### src/rtl/bumpy_motion.sv
// -----------------------------------------------------------------------------
// bumpy_motion
//
// Frame-rate motion engine for the Bumpy sprite. Once per startOfFrame the
// sprite moves through a bounce cycle (rise, fall, land). Left/right steering
// is applied, and tile collisions are resolved from the neighbour tile types
// supplied by step_controller. Landing events are reported as one-clock pulses.
//
// Ports:
//   clk                  system clock
//   reset                synchronous, active-high reset
//   startOfFrame         one-clock pulse per video frame; all motion happens on it
//   restart              one-clock pulse; reload start position, enter IDLE
//   leftKey, rightKey    level-sensitive steering
//   area[3:0][2:0]       neighbour tiles of the centre tile: 0=left 1=up 2=right 3=down
//   teleport_cordinates  target of the tile below: [7:4] column, [3:0] row
//   bumpy_x, bumpy_y     sprite top-left position in px
//   brick_hit, coin_hit, teleport, gate_reached, death   one-clock event pulses
//   event_col, event_row tile that caused the last pulse
//   state                current FSM state (debug)
// -----------------------------------------------------------------------------
module bumpy_motion #(
    parameter int NUM_OF_ROWS   = 7,
    parameter int NUM_OF_COLS   = 10,
    parameter int START_X       = 0,
    parameter int START_Y       = 64,
    parameter int V_STEP        = 4,
    parameter int H_STEP        = 4,
    parameter int BOUNCE_FRAMES = 8
) (
    input  logic            clk,
    input  logic            reset,
    input  logic            startOfFrame,
    input  logic            restart,
    input  logic            leftKey,
    input  logic            rightKey,
    input  logic [3:0][2:0] area,
    input  logic [7:0]      teleport_cordinates,
    output logic [10:0]     bumpy_x,
    output logic [10:0]     bumpy_y,
    output logic            brick_hit,
    output logic            coin_hit,
    output logic            teleport,
    output logic            gate_reached,
    output logic            death,
    output logic [3:0]      event_col,
    output logic [2:0]      event_row,
    output logic [2:0]      state
);

    typedef enum logic [2:0] {
        S_IDLE = 3'd0,
        S_RISE = 3'd1,
        S_FALL = 3'd2,
        S_DEAD = 3'd3,
        S_DONE = 3'd4
    } state_t;

    localparam logic [2:0] TILE_FREE = 3'd0;
    localparam logic [2:0] TILE_REGU = 3'd1;
    localparam logic [2:0] TILE_GATE = 3'd2;
    localparam logic [2:0] TILE_COIN = 3'd3;
    localparam logic [2:0] TILE_PORT = 3'd4;
    localparam logic [2:0] TILE_SPIK = 3'd5;
    localparam logic [2:0] TILE_BRAK = 3'd6;

    localparam int CW = $clog2(BOUNCE_FRAMES + 1);

    localparam logic [10:0]   START_X_PX = 11'(START_X);
    localparam logic [10:0]   START_Y_PX = 11'(START_Y);
    localparam logic [10:0]   V_STEP_PX  = 11'(V_STEP);
    localparam logic [10:0]   H_STEP_PX  = 11'(H_STEP);
    localparam logic [10:0]   X_MAX      = 11'((NUM_OF_COLS - 1) * 64);
    localparam logic [4:0]    LAST_ROW   = 5'(NUM_OF_ROWS - 1);
    localparam logic [CW-1:0] RISE_LAST  = CW'(BOUNCE_FRAMES - 1);

    // Pulse vector bit positions
    localparam int P_BRICK = 0;
    localparam int P_COIN  = 1;
    localparam int P_PORT  = 2;
    localparam int P_GATE  = 3;
    localparam int P_DEATH = 4;

    state_t        state_q, state_d;
    logic [10:0]   x_q, x_d;
    logic [10:0]   y_q, y_d;
    logic [CW-1:0] cnt_q, cnt_d;
    logic [4:0]    pulse_q, pulse_d;
    logic [3:0]    event_col_q, event_col_d;
    logic [2:0]    event_row_q, event_row_d;

    // Passability of the left, up and right neighbours
    logic [2:0] pass;
    for (genvar gi = 0; gi < 3; gi++) begin : g_pass
        assign pass[gi] = (area[gi] == TILE_FREE) || (area[gi] == TILE_COIN);
    end

    // Landing event tile: column of the sprite centre, row just below
    logic [3:0] land_col;
    logic [2:0] land_row;
    logic [3:0] port_row_m1;
    assign land_col    = 4'((x_q + 11'd32) >> 6);
    assign land_row    = 3'(y_q[10:6] + 5'd1);
    assign port_row_m1 = teleport_cordinates[3:0] - 4'd1;

    logic steer_en;
    logic left_blocked;
    logic right_blocked;

    // Horizontal motion is only constrained when x sits on a tile boundary;
    // between boundaries the sprite always completes the step it started.
    assign left_blocked  = (x_q[5:0] == 6'd0) && (!pass[0] || (x_q == 11'd0));
    assign right_blocked = (x_q[5:0] == 6'd0) && (!pass[2] || (x_q == X_MAX));

    always_comb begin
        state_d     = state_q;
        x_d         = x_q;
        y_d         = y_q;
        cnt_d       = cnt_q;
        pulse_d     = '0;
        event_col_d = event_col_q;
        event_row_d = event_row_q;
        steer_en    = 1'b0;

        if (restart) begin
            state_d = S_IDLE;
            x_d     = START_X_PX;
            y_d     = START_Y_PX;
            cnt_d   = '0;
        end else if (startOfFrame) begin
            unique case (state_q)
                S_IDLE: begin
                    state_d = S_FALL;
                end
                S_RISE: begin
                    steer_en = 1'b1;
                    // The y guard keeps the sprite on-grid even if the
                    // tile above row 0 is reported passable.
                    if (pass[1] && (y_q >= V_STEP_PX)) begin
                        y_d = y_q - V_STEP_PX;
                    end
                    if (cnt_q == RISE_LAST) begin
                        cnt_d   = '0;
                        state_d = S_FALL;
                    end else begin
                        cnt_d = cnt_q + CW'(1);
                    end
                end
                S_FALL: begin
                    if (y_q[5:0] != 6'd0) begin
                        y_d      = y_q + V_STEP_PX;
                        steer_en = 1'b1;
                    end else if (y_q[10:6] == LAST_ROW) begin
                        pulse_d[P_DEATH] = 1'b1;
                        event_col_d      = land_col;
                        event_row_d      = land_row;
                        state_d          = S_DEAD;
                    end else begin
                        unique case (area[3])
                            TILE_FREE: begin
                                y_d = y_q + V_STEP_PX;
                            end
                            TILE_BRAK: begin
                                pulse_d[P_BRICK] = 1'b1;
                                event_col_d      = land_col;
                                event_row_d      = land_row;
                                state_d          = S_RISE;
                            end
                            TILE_COIN: begin
                                pulse_d[P_COIN] = 1'b1;
                                event_col_d     = land_col;
                                event_row_d     = land_row;
                                state_d         = S_RISE;
                            end
                            TILE_SPIK: begin
                                pulse_d[P_DEATH] = 1'b1;
                                event_col_d      = land_col;
                                event_row_d      = land_row;
                                state_d          = S_DEAD;
                            end
                            TILE_GATE: begin
                                pulse_d[P_GATE] = 1'b1;
                                event_col_d     = land_col;
                                event_row_d     = land_row;
                                state_d         = S_DONE;
                            end
                            TILE_PORT: begin
                                pulse_d[P_PORT] = 1'b1;
                                event_col_d     = land_col;
                                event_row_d     = land_row;
                                x_d             = {1'b0, teleport_cordinates[7:4], 6'd0};
                                // Arrive one tile above the target row so the
                                // next bounce lands on it.
                                if (teleport_cordinates[3:0] == 4'd0) begin
                                    y_d = 11'd0;
                                end else begin
                                    y_d = {1'b0, port_row_m1, 6'd0};
                                end
                                state_d = S_RISE;
                            end
                            default: begin
                                // REGU and any unknown code: plain bounce
                                state_d = S_RISE;
                            end
                        endcase
                    end
                end
                default: begin
                    // DEAD / DONE: frozen until restart
                end
            endcase

            if (steer_en) begin
                if (leftKey && !rightKey && !left_blocked) begin
                    x_d = x_q - H_STEP_PX;
                end else if (rightKey && !leftKey && !right_blocked) begin
                    x_d = x_q + H_STEP_PX;
                end
            end
        end
    end

    always_ff @(posedge clk) begin
        if (reset) begin
            state_q     <= S_IDLE;
            x_q         <= START_X_PX;
            y_q         <= START_Y_PX;
            cnt_q       <= '0;
            pulse_q     <= '0;
            event_col_q <= '0;
            event_row_q <= '0;
        end else begin
            state_q     <= state_d;
            x_q         <= x_d;
            y_q         <= y_d;
            cnt_q       <= cnt_d;
            pulse_q     <= pulse_d;
            event_col_q <= event_col_d;
            event_row_q <= event_row_d;
        end
    end

    assign bumpy_x      = x_q;
    assign bumpy_y      = y_q;
    assign brick_hit    = pulse_q[P_BRICK];
    assign coin_hit     = pulse_q[P_COIN];
    assign teleport     = pulse_q[P_PORT];
    assign gate_reached = pulse_q[P_GATE];
    assign death        = pulse_q[P_DEATH];
    assign event_col    = event_col_q;
    assign event_row    = event_row_q;
    assign state        = state_q;

endmodule

### config.mk
export PLATFORM = ihp-sg13g2
export DESIGN_NAME = bumpy_motion
export DESIGN_NICKNAME = d
export VERILOG_FILES = /design/src/rtl/bumpy_motion.sv
export SDC_FILE = /design/constraint.sdc
export NUM_CORES = 1
export LEC_CHECK = 0
export BUFFER_PORTS_ARGS = -buffer_cell sg13g2_buf_2
export CAP_MARGIN = 20
export CORE_MARGIN = 22
export CORE_UTILIZATION = 23
export CTS_CLUSTER_DIAMETER = 30
export DETAILED_ROUTE_END_ITERATION = 6
export PLACE_DENSITY_LB_ADDON = 0.1
export SYNTH_ARGS = -nofsm -noshare
export SYNTH_HDL_FRONTEND = slang
export SYNTH_SLANG_ARGS = --single-unit
### constraint.sdc
create_clock -name clk -period 1.9 [get_ports clk]
set_input_delay 0.19 -clock clk [delete_from_list [all_inputs] [get_ports clk]]
set_output_delay 0.19 -clock clk [all_outputs]
set_load 0.05 [all_outputs]
Word level (Yosys, flattened, before mapping)
Index checks and enable logic that the tools add are counted. Widths: inputs -> output; s select.

Register bits: 41. Output and inout port bits: 37. Logic and storage cells: 111.

$add $sub $neg: 8. Order comparisons: 1. Eq/ne operators: 19. Muxes and demuxes: 33. Bitwise gates (word level): 4. Reductions and logical operators: 38.

Operators with widths (count): $mux 11 (10); $pmux 11 s2 (2); $add 11x3->11 const B (2); $sub 11x3->11 const B (2); $eq 3x2->1 const B (6); $pmux 3 s3 (2); $logic_not 3->1 (5); $mux 3 (5); $reduce_and 5->1 (3); $mux 4 (3); $eq 11x10->1 const B (1); $ge 11x3->1 const B (1); $logic_not 11->1 (1); $add 10x6->10 const B (1); $mux 10 (1); $reduce_or 5->1 (2); $eq 3x3->1 const B (3); $mux 1 (9); $logic_and 1x1->1 (7); $logic_not 1->1 (6); $logic_not 6->1 (1); $ne 2x2->1 const B (3); $ne 3x3->1 const B (2); $reduce_bool 6->1 (1); 16 further kinds (24).

Depth between registers and ports, before layout
Gate-level depths: netlist of the first run.

Depth after elaboration: 10. Depth in mapped cells: 8. Depth with buffers taken out: 6.

Worst setup path before layout of the first run
OpenSTA, ideal clock, no wires.

Path kind: register -> register. From: reg y_q[2] (netlist: bumpy_y[2]). To: reg x_q[9] (netlist: bumpy_x[9]). Setup time: 0.138 ns. Data arrival time: 1.468 ns. Data required time: 1.762 ns. Setup slack: 0.294 ns. Cell stages (with the launch flop): 8. Buffers on the path: 1. Cell sequence: dfrbpq_1 > buf_8 > nor4_2 > nand4_1 > nor3_2 > nor4_1 > or4_1 > a221oi_1.

Word-level cells in the longest chain between the ends: 6. Elaborated cells between the ends (all ways): 10. Classes of those cells: mux (9); reduce/logical (1).

Ends and longest elaborated chain: start, declared (RTL line 86) `logic [10:0] y_q, y_d;`; start signal, assigned (RTL line 235) `y_q <= y_d;`; $reduce_bool 6->1 (*) (RTL line 150) `if (y_q[5:0] != 6'd0) begin`; $mux 1 / $mux 11 (equally long branches) (RTL line 150); $pmux 1 s2 / $mux 11 (equally long branches) (RTL line 131) `unique case (state_q)`; $mux 1 / $mux 11 (equally long branches) (RTL line 130, 216); $mux 1 / $mux 11 (equally long branches) (RTL line 125, 214); $mux 11 (*) (RTL line 213) `if (steer_en) begin`; end signal, assigned (RTL line 226) `x_q <= START_X_PX;`; end signal, assigned (RTL line 234) `x_q <= x_d;`; end, declared (RTL line 85) `logic [10:0] x_q, x_d;`.

Every way passes the cells marked *; elsewhere a longest branch is shown, timed or not. The select of a mux whose other input is x is not followed. A chain may end at the register's enable or synchronous reset.

Final worst setup path of the first run
From: reg state_q[1] (netlist: state[1]). To: reg x_q[10] (netlist: bumpy_x[10]).

Word-level cells in the longest chain between the ends: 5. Elaborated cells between the ends (all ways): 9. Classes of those cells: eq/ne (2); mux (7).

Ends and longest elaborated chain: start, declared (RTL line 84) `state_t state_q, state_d;`; start signal, assigned (RTL line 233) `state_q <= state_d;`; $eq 3x2->1 / $eq 3x1->1 (equally long branches) (RTL line 131); $pmux 1 s2 / $mux 11 (equally long branches) (RTL line 131); $mux 1 / $mux 11 (equally long branches) (RTL line 130, 216); $mux 1 / $mux 11 (equally long branches) (RTL line 125, 214); $mux 11 (*) (RTL line 213).

Marked as above.

==> impl_metrics.toml, run 1 <==
[synth]
yosys.area_share.simple_pct = 33.72
postSynthCellCount = 366
synth_comb_area_leader = "simple AND/OR/NAND/NOR gates"
ys.warnings.count = 1
yosys-top-cells-area = "dfrbpq_1, o21ai_1, nor2_1"
synth_top_cell_by_area = "dfrbpq_1"
synth_compound_area_share_pct = 15.97
synth-seq-cells = 39
synth_area_per_cell_um2 = 14.02
synth_cell_types = 31
seq_area_frac_synth_pct = 37.22
synth_xor_area_share_pct = 4.242
yosysTopAreaCellShare_pct = 37.22
syn_area_mm2 = 0.005133
synthMuxAreaShare_pct = 4.242

[cells_and_area]
num_antenna_cells = 0
area_growth_pct = 21.07
fin_cells = 481
register_area_mm2 = 0.001911
fin_nets = 508
multi_input_area_mm2 = 0.002997
drive_above_1_share_pct = 14.97
final_cell_area_mm2 = 0.006214
num-fill-cells = 1549

[power]
worst_ir_drop_vdd_mv = 2.575
p_per_area_mw_per_mm2 = 297.8
power_leakage_nw = 998.3

[detailed_routing]
vias = 2893
drc_errors = 0
postRouteAntennaNets = 0
routed_via_density = 6.015
drt-wirelength-per-cell_um = 27.85
drt-total-wl_um = 13400
dr.first_iter.drc_count = 92
first_pass_iters = 4

[place]
placed_area_mm2 = 0.005986
dp.cells = 471
hpwl_um = 10810
dp_slack_ns = 0.1871
globalplace.congestion = 0.4934
port_buffers = 60

[clock_tree]
clk_latency_ns = 0.18
clock_path_buffers = 2
path_clk_slew_ns = 0.03
postCtsSetupBuffers = 0
cts_buffers = 9
tritoncts = "done"
clock_sinks = 39
root_buffer = "buf_8"
cts_max_level = 3

[hold_path]
min_from = "area[9]"
hp-class = "primary input to flip-flop"

[setup_path]
crit_arrival_ns = 1.70
crit_path_top_delay_cell = "nor3_2"
path_max_fanout = 7
crit_type = "flip-flop to flip-flop"
r2r_setup_slack_ns = 0.26
required_ns = 1.97
ff2ff_path_depth = 6
cp-startpoint = "state[1]"
slowest_delay_ns = 0.33
cp_top_family = "simple AND/OR/NAND/NOR gates"
critical_path_buf_inv_count = 0
cp-end-kind = "flip-flop"
worstSetupStartpointType = "flip-flop"
cp-endpoint = "bumpy_x[10]"
cp_cell_sequence = "nor2b_1, nand4_1, nor3_2, nor2_1, and2_1, mux2_1"
cp_num_cells = 6
regToRegStartpoint = "state[1]"
r2r-end = "bumpy_x[10]"

[timing]
drv_fanout = 0
final_max_slew_viol_count = 0
hold_ws_ns = 0.1866
tightest_slew_ns = 0.4587
rsz0062_at_grt = "false"
max_slew_margin_pct = 81.71
fmax_ghz = 0.6100
fin_crit_sh_pct = 86.28
fin_skew_ns = 0.003983
fin_tns_setup_ns = 0
setup_ws_ns = 0.2607
hold_violations = 0
setup_viol = 0
layout_min_cycle_time_ns = 1.639

[die]
die_h_um = 193.4
num_rows = 39
dieWidth_um = 193.4
coreArea_mm2 = 0.02201
die_area_mm2 = 0.03740
nWellTaps = 0
ios = 63
initial_utilization_pct = 23.32

[global_route]
grt_pass1_wl_um = 20120
grt_pass1_vias = 2996
track_usage_pct = 4.916
grt_overflow_total = 0
grt_max_degree = 9
antenna_found_initial = 0

[run]
maxCapViolCount = 0

[outcome]
status = "finished, final reports clean"
where the power goes:
part           internal [mW]  switching (mW)  total (mW)
clock                  0.349           0.245       0.595
combinational         0.0493          0.0884       0.138
sequential              1.11         0.00342        1.12
total                   1.51           0.337        1.85
layout make-up:
class / instances / area share, %
repair buffers: 88 / 12.03
clock inverters: 1 / 0.08759
tie cells: 41 / 4.788
inverters: 8 / 0.7007
clock buffers: 9 / 3.416
multi-input cells: 295 / 48.23
flip-flops and latches: 39 / 30.74
through the flow:
stage	utilization, %	power (mW)
final	28.24	1.850
after detailed placement	27.20	1.264
after global routing	28.24	1.915
after global placement	27.20	1.265
after floorplan	-	1.213
after CTS	28.19	1.871
logic make-up (layout without fill, tap and decap cells):
logic type / Yosys count / count (layout)
AND/OR/NAND/NOR: 186 / 186
AO/OA/AOI/OAI: 82 / 82
flip-flops: 39 / 39
buffers and inverters: 30 / 106
XOR/XNOR: 15 / 15
multiplexers: 12 / 12
other: 2 / 41
flip-flops by register name (all words and copies together) (netlist names):
register / flops
event_col: 4
bumpy_y: 9
event_row: 3
state: 3
pulse_q: 5
cnt_q: 4
bumpy_x: 11
worst min path at each step:
stage | depth (start not counted) | end | slack (ns)
after floorplan | 1 | pulse_q[0] | 0.25
after global routing | 2 | pulse_q[3] | 0.19
final | 2 | pulse_q[0] | 0.19
after detailed placement | 2 | cnt_q[3] | 0.26
after global placement | 2 | cnt_q[3] | 0.27
after CTS | 2 | pulse_q[3] | 0.18
metal layers:
layer	up-vias	share of wire, %	wire length [um]	global-route usage [%]
Metal5	-	0	0	0
Metal3	56	45	6069	7.818
Metal2	1315	52	7015	12.31
Metal1	1522	-	-	-
Metal4	0	2.3	313	0.06086
cell usage in the layout, fill, tap and decap left out, types with 10 or more instances in the layout:
| cell type | instances |
|---|---|
| tiehi | 39 |
| nor2_1 | 35 |
| a22oi_1 | 10 |
| or2_1 | 10 |
| mux2_1 | 12 |
| nand2b_1 | 12 |
| nand3b_1 | 11 |
| nor2b_1 | 12 |
| nand3_1 | 17 |
| a21oi_1 | 23 |
| o21ai_1 | 37 |
| xnor2_1 | 10 |
| nand2_1 | 27 |
| dfrbpq_1 | 39 |
| buf_1 | 28 |
| nor3_1 | 17 |
| buf_2 | 60 |
| and2_1 | 11 |
cell usage after synthesis:
cell type  number
dfrbpq_1       39
o21ai_1        37
nor2_1         35
nand2_1        27
a21oi_1        23
buf_1          20
nand3_1        17
nor3_1         17
mux2_1         12
nand2b_1       12
nor2b_1        12
and2_1         11
nand3b_1       11
a22oi_1        10
or2_1          10
xnor2_1        10
nand4_1         9
a221oi_1        8
inv_1           8
nor4_1          7
or3_1           7
or4_1           5
xor2_1          5
a21o_1          4
and3_1          4
buf_2           1
buf_8           1
nor3_2          1
nor4_2          1
tiehi           1
tielo           1
what timing repair did:
action,in CTS,in global routing
hold endpoints to repair,0,0
resized for setup,0,1
hold buffers,0,0
endpoints found under the setup margin,0,1
Power figures use the tool's default switching activity.
==> inputs of run 2 (changes only) <==
--- a/config.mk
+++ b/config.mk
@@ -12,6 +12,8 @@
 export CTS_CLUSTER_DIAMETER = 30
 export DETAILED_ROUTE_END_ITERATION = 6
 export PLACE_DENSITY_LB_ADDON = 0.1
+export SETUP_SLACK_MARGIN = 0.3
+export SKIP_LAST_GASP = 1
 export SYNTH_ARGS = -nofsm -noshare
 export SYNTH_HDL_FRONTEND = slang
 export SYNTH_SLANG_ARGS = --single-unit
==> impl_metrics.toml, run 2 (synthesis gave the netlist of run 1 again) <==
[place]
hpwl_um = 10910
dp_slack_ns = 0.1767
placed_area_mm2 = 0.006002
dp.cells = 473
port_buffers = 60
globalplace.congestion = 0.4924

[cells_and_area]
num-fill-cells = 1573
register_area_mm2 = 0.001911
layout_common_cells = "buf_2, dfrbpq_1, tiehi"
fin_nets = 515
utilization_pct = 28.71
area_growth_pct = 23.08
final_common_cell = "buf_2"
final_cell_area_mm2 = 0.006318
largest_reg_flops = 11
multi_input_area_mm2 = 0.003005
fin_cells = 488
drive_above_1_share_pct = 16.39
num_antenna_cells = 0

[detailed_routing]
first_pass_iters = 4
vias = 2886
routed_via_density = 5.914
drt-metal2-wl_um = 7021
dr_wl_metal4_um = 220
dr.first_iter.drc_count = 68
drt-wirelength-per-cell_um = 27.69
wl_metal3_um = 6260
postRouteAntennaNets = 0
drc_errors = 0
drt-total-wl_um = 13520

[setup_path]
required_ns = 1.96
path_max_fanout = 7
crit_arrival_ns = 1.53
crit_type = "flip-flop to flip-flop"
worstSetupStartpointType = "flip-flop"
cp-end-kind = "flip-flop"

[run]
maxCapViolCount = 0

[timing]
tightest_slew_ns = 0.4449
hold_violations = 0
hold_ws_ns = 0.1911
drv_fanout = 0
max_slew_margin_pct = 82.25
fin_tns_setup_ns = 0
layout_min_cycle_time_ns = 1.465
setup_viol = 0
setup_ws_ns = 0.4350
final_max_slew_viol_count = 0
fmax_ghz = 0.6826
rsz0062_at_grt = "false"
fin_skew_ns = 0.002877
fin_crit_sh_pct = 77.11

[clock_tree]
clock_sinks = 39
root_buffer = "buf_8"
cts_buffers = 9
path_clk_slew_ns = 0.03
clk_latency_ns = 0.18
tritoncts = "done"
cts_max_level = 3
cts.hold.buffers_added = 0
clock_path_buffers = 2

[power]
p_per_area_mw_per_mm2 = 292.7
power.total_mw = 1.849
power_leakage_nw = 990.3
worst_ir_drop_vdd_mv = 1.713

[hold_path]
hp-class = "primary input to flip-flop"

[global_route]
grt_pass1_wl_um = 20660
grt_max_degree = 9
antenna_found_initial = 0
grt_overflow_total = 0
track_usage_pct = 4.988
grt_pass1_vias = 3107

[die]
die_h_um = 193.4
num_rows = 39
ios = 63
nWellTaps = 0
dieWidth_um = 193.4
die_area_mm2 = 0.03740
initial_utilization_pct = 23.32
coreArea_mm2 = 0.02201

[outcome]
status = "finished, final reports clean"
-- run 2: cell count changes in the layout (fill, tap and decap cells not counted) --
| cell | change |
|---|---|
| buf_2 | +3 |
| buf_8 | +2 |
| buf_1 | +1 |
| buf_4 | +1 |
| nor2_1 | -2 |
| nor2_2 | +2 |
-- run 2: path summary, 6_finish.rpt --
| check | startpoint | endpoint | slack [ns] | depth (start not counted) |
|---|---|---|---|---|
| hold reg to reg | cnt_q[3] | cnt_q[3] | 0.27 | 2 |
| setup / recovery | bumpy_x[5] | bumpy_x[10] | 0.43 | 7 |
| hold / removal | area[9] | pulse_q[0] | 0.19 | 2 |
| setup reg to reg | bumpy_x[5] | bumpy_x[10] | 0.43 | 7 |
-- run 2: what timing repair did --
action                     CTS  global route
setup endpoints to repair    9            19
pin swaps                    1             3
gates resized for setup      1             3
setup buffers                2             3
-- run 2: critical path, cell delays in order, from the launching register on --
cell and delay (ns):
dfrbpq_1 0.23, buf_1 0.16, buf_1 0.18, nand3_1 0.16
nor2_1 0.15, nand3_1 0.14, o21ai_1 0.15, mux2_1 0.18
-- run 2: cell type report --
class / instances / share of cell area (%)
clock buffer: 9 / 3.360
clock inverter: 1 / 0.08616
inverter: 8 / 0.6893
multi-input combinational: 295 / 47.56
sequential: 39 / 30.24
tie: 41 / 4.710
timing repair buffer: 95 / 13.35
-- run 2: layer usage --
layer | GRT usage (%) | share of wire [%]
Metal2 | 12.14 | 52
Metal3 | 8.192 | 46
Metal5 | 0 | 0.089
Metal4 | 0.07304 | 1.6
-- run 2: where the power goes --
group          switching, mW  internal [mW]
Combinational         0.0895         0.0513
Clock                  0.241          0.349
Sequential           0.00358           1.11
Total                  0.334           1.51
==> inputs of run 3 (changes only) <==
--- a/config.mk
+++ b/config.mk
@@ -5,6 +5,7 @@
 export SDC_FILE = /design/constraint.sdc
 export NUM_CORES = 1
 export LEC_CHECK = 0
+export ABC_AREA = 1
 export BUFFER_PORTS_ARGS = -buffer_cell sg13g2_buf_2
 export CAP_MARGIN = 20
 export CORE_MARGIN = 22
==> constraint.sdc (replaced) <==
create_clock -name clk -period 1.35 [get_ports clk]
set_input_delay 0.135 -clock clk [delete_from_list [all_inputs] [get_ports clk]]
set_output_delay 0.135 -clock clk [all_outputs]
set_load 0.05 [all_outputs]
==> impl_metrics.toml, run 3 <==
[hold_path]
hp-class = "primary input to flip-flop"
hold_depth = 2
min_from = "area[10]"

[place]
globalplace.congestion = 0.5016
port_buffers = 60
hpwl_um = 10590

[detailed_routing]
drt-wirelength-per-cell_um = 21.50
dr_wl_metal4_um = 120
drt-metal2-wl_um = 7048
first_pass_iters = 4
drt-total-wl_um = 13110
postRouteAntennaNets = 0
routed_via_density = 4.990
wl_metal3_um = 5946
routed.top_layer = "Metal4"
vias = 3044
drc_errors = 0
dr.first_iter.drc_count = 90

[synth]
yosysTopAreaCellShare_pct = 38.63
postSynthCellCount = 408
synth-seq-cells = 39
ys.warnings.count = 1
synth_area_per_cell_um2 = 12.12
synth_ff_type = "dfrbpq_1"
yosysMostFrequentCell = "nand2_1"
syn_area_mm2 = 0.004946
synth_top_cell_by_area = "dfrbpq_1"
synth_cell_types = 27
seq_area_frac_synth_pct = 38.63
ys_top_cells_by_count = "nand2_1, inv_1, nor2_1, dfrbpq_1, a21oi_1"
yosys-top-cells-area = "dfrbpq_1, nand2_1, nor2_1"

[power]
p_per_area_mw_per_mm2 = 382.0
power_leakage_nw = 884.3
switching_share_pct = 18.67
power.share.sequential_pct = 57.8
p_int_mw = 2.230
pwr-share-clk_pct = 32.1
p_switching_mw = 0.5119
worst_ir_drop_vdd_mv = 4.205
comb_power_share_pct = 10.1

[clock_tree]
tritoncts = "done"
root_buffer = "buf_8"
path_clk_slew_ns = 0.03
cts_max_level = 3
clk_latency_ns = 0.17
clock_path_buffers = 2
clock_sinks = 39
cts_buffers = 9

[outcome]
status = "finished, final reports clean"

[die]
dieWidth_um = 190.6
die_h_um = 190.6
num_rows = 38
nWellTaps = 0
ios = 63
coreArea_mm2 = 0.02103
die_area_mm2 = 0.03635
initial_utilization_pct = 23.52

[setup_path]
crit_type = "flip-flop to flip-flop"
regToRegStartpoint = "bumpy_y[3]"
ff2ff_path_depth = 12
r2r_setup_slack_ns = 0.12
worstSetupStartpointType = "flip-flop"
path_max_fanout = 6
crit_arrival_ns = 1.29
required_ns = 1.41
cp-end-kind = "flip-flop"
cp-startpoint = "bumpy_y[3]"

[global_route]
grt_pass1_vias = 3187
track_usage_pct = 4.923
antenna_found_initial = 0
grt_pass1_wl_um = 20030
grt_overflow_total = 0
grt_max_degree = 9

[cells_and_area]
final_common_cell = "nand2_1"
num_antenna_cells = 0
area_growth_pct = 45.16
layout_common_cells = "nand2_1, buf_2, buf_1"
drive_above_1_share_pct = 31.97
largest_reg_flops = 11
fin_nets = 631
utilization_pct = 34.14

[timing]
fin_skew_ns = 0.003928
tightest_slew_ns = 0.1919
final_max_slew_viol_count = 0
drv_fanout = 0
fin_crit_sh_pct = 91.48
setup_viol = 0
fmax_ghz = 0.8098
rsz0062_at_grt = "true"
hold_violations = 0
layout_min_cycle_time_ns = 1.235
fin_tns_setup_ns = 0
max_slew_margin_pct = 92.35

[run]
maxCapViolCount = 0
run 3: cell count changes after synthesis, sizes merged, moves of 11 or more:
cell / before / now
a21oi: 23 / 34
buf: 22 / 7
inv: 8 / 50
mux2: 12 / 0
nand2: 27 / 108
nand3: 17 / 30
nand3b: 11 / 0
nor2: 35 / 51
o21ai: 37 / 22
run 3: area by class of cell:
cell class / count / area [um^2]
Sequential cell: 39 / 1940
Timing Repair Buffer: 154 / 1406
Clock inverter: 1 / 5.443
Clock buffer: 15 / 255.8
Tie cell: 41 / 297.6
Multi-Input combinational cell: 310 / 2945
Fill cell: 1485 / 13850
Inverter: 50 / 330.2
run 3: cells by family after synthesis:
logic type	after synthesis	share of synthesized area [%]
AO/OA/AOI/OAI	57	10.49
XOR/XNOR	14	4.109
buffers and inverters	57	6.933
flip-flops	39	38.63
other	2	0.2935
AND/OR/NAND/NOR	239	39.55
run 3: stage by stage:
step           cells  area, um^2  power, mW  hold slack (ns)  setup WS, ns
6_report         610        7180      2.742           0.1205        0.1151
4_1_cts          591        6813      2.760           0.1206        0.1182
2_1_floorplan    447        5298      1.747           0.1944       0.02884
3_5_place_dp     550        6151      1.839           0.2723      -0.02129
5_1_grt          610        7180      2.861           0.1126       0.01884
3_3_place_gp     550        6151      1.838           0.2724      -0.01547
run 3: power by group through the flow:
stage               clock network (mW)  registers, mW  logic (mW)
floorplan                            0           1.62       0.127
finish                           0.879           1.59       0.278
CTS                              0.912           1.58       0.263
global route                     0.966           1.58       0.309
detailed placement                   0           1.60       0.239
global placement                     0           1.60       0.239
run 3: worst paths after layout:
check / end
worst min register to register: cnt_q[3]
worst max register to register: bumpy_y[10]
worst max-delay path: bumpy_y[10]
worst min-delay path: pulse_q[2]
run 3: routing by layer:
layer	GRT usage, %	vias to the layer above
Metal4	0	0
Metal1	-	1695
Metal2	11.99	1326
Metal3	8.136	23
Metal5	0	-
run 3: critical path: stages (launching register included):
cell and delay, ns:
dfrbpq_2 0.18, nor2_2 0.06, nand3_1 0.12, buf_8 0.12, nor3_2 0.08, nand3_1 0.10
buf_1 0.09, buf_1 0.07, buf_1 0.06, nand2_1 0.04, a22oi_1 0.06, nand2_1 0.05
nor2b_1 0.09
run 3: what timing repair did:
action / in CTS / in global routing
hold buffers: 0 / 0
endpoints found under the setup margin: 38 / 38
resized for setup: 40 / 51
cloned: 0 / 0
setup buffers: 25 / 19
pin swaps: 18 / 25
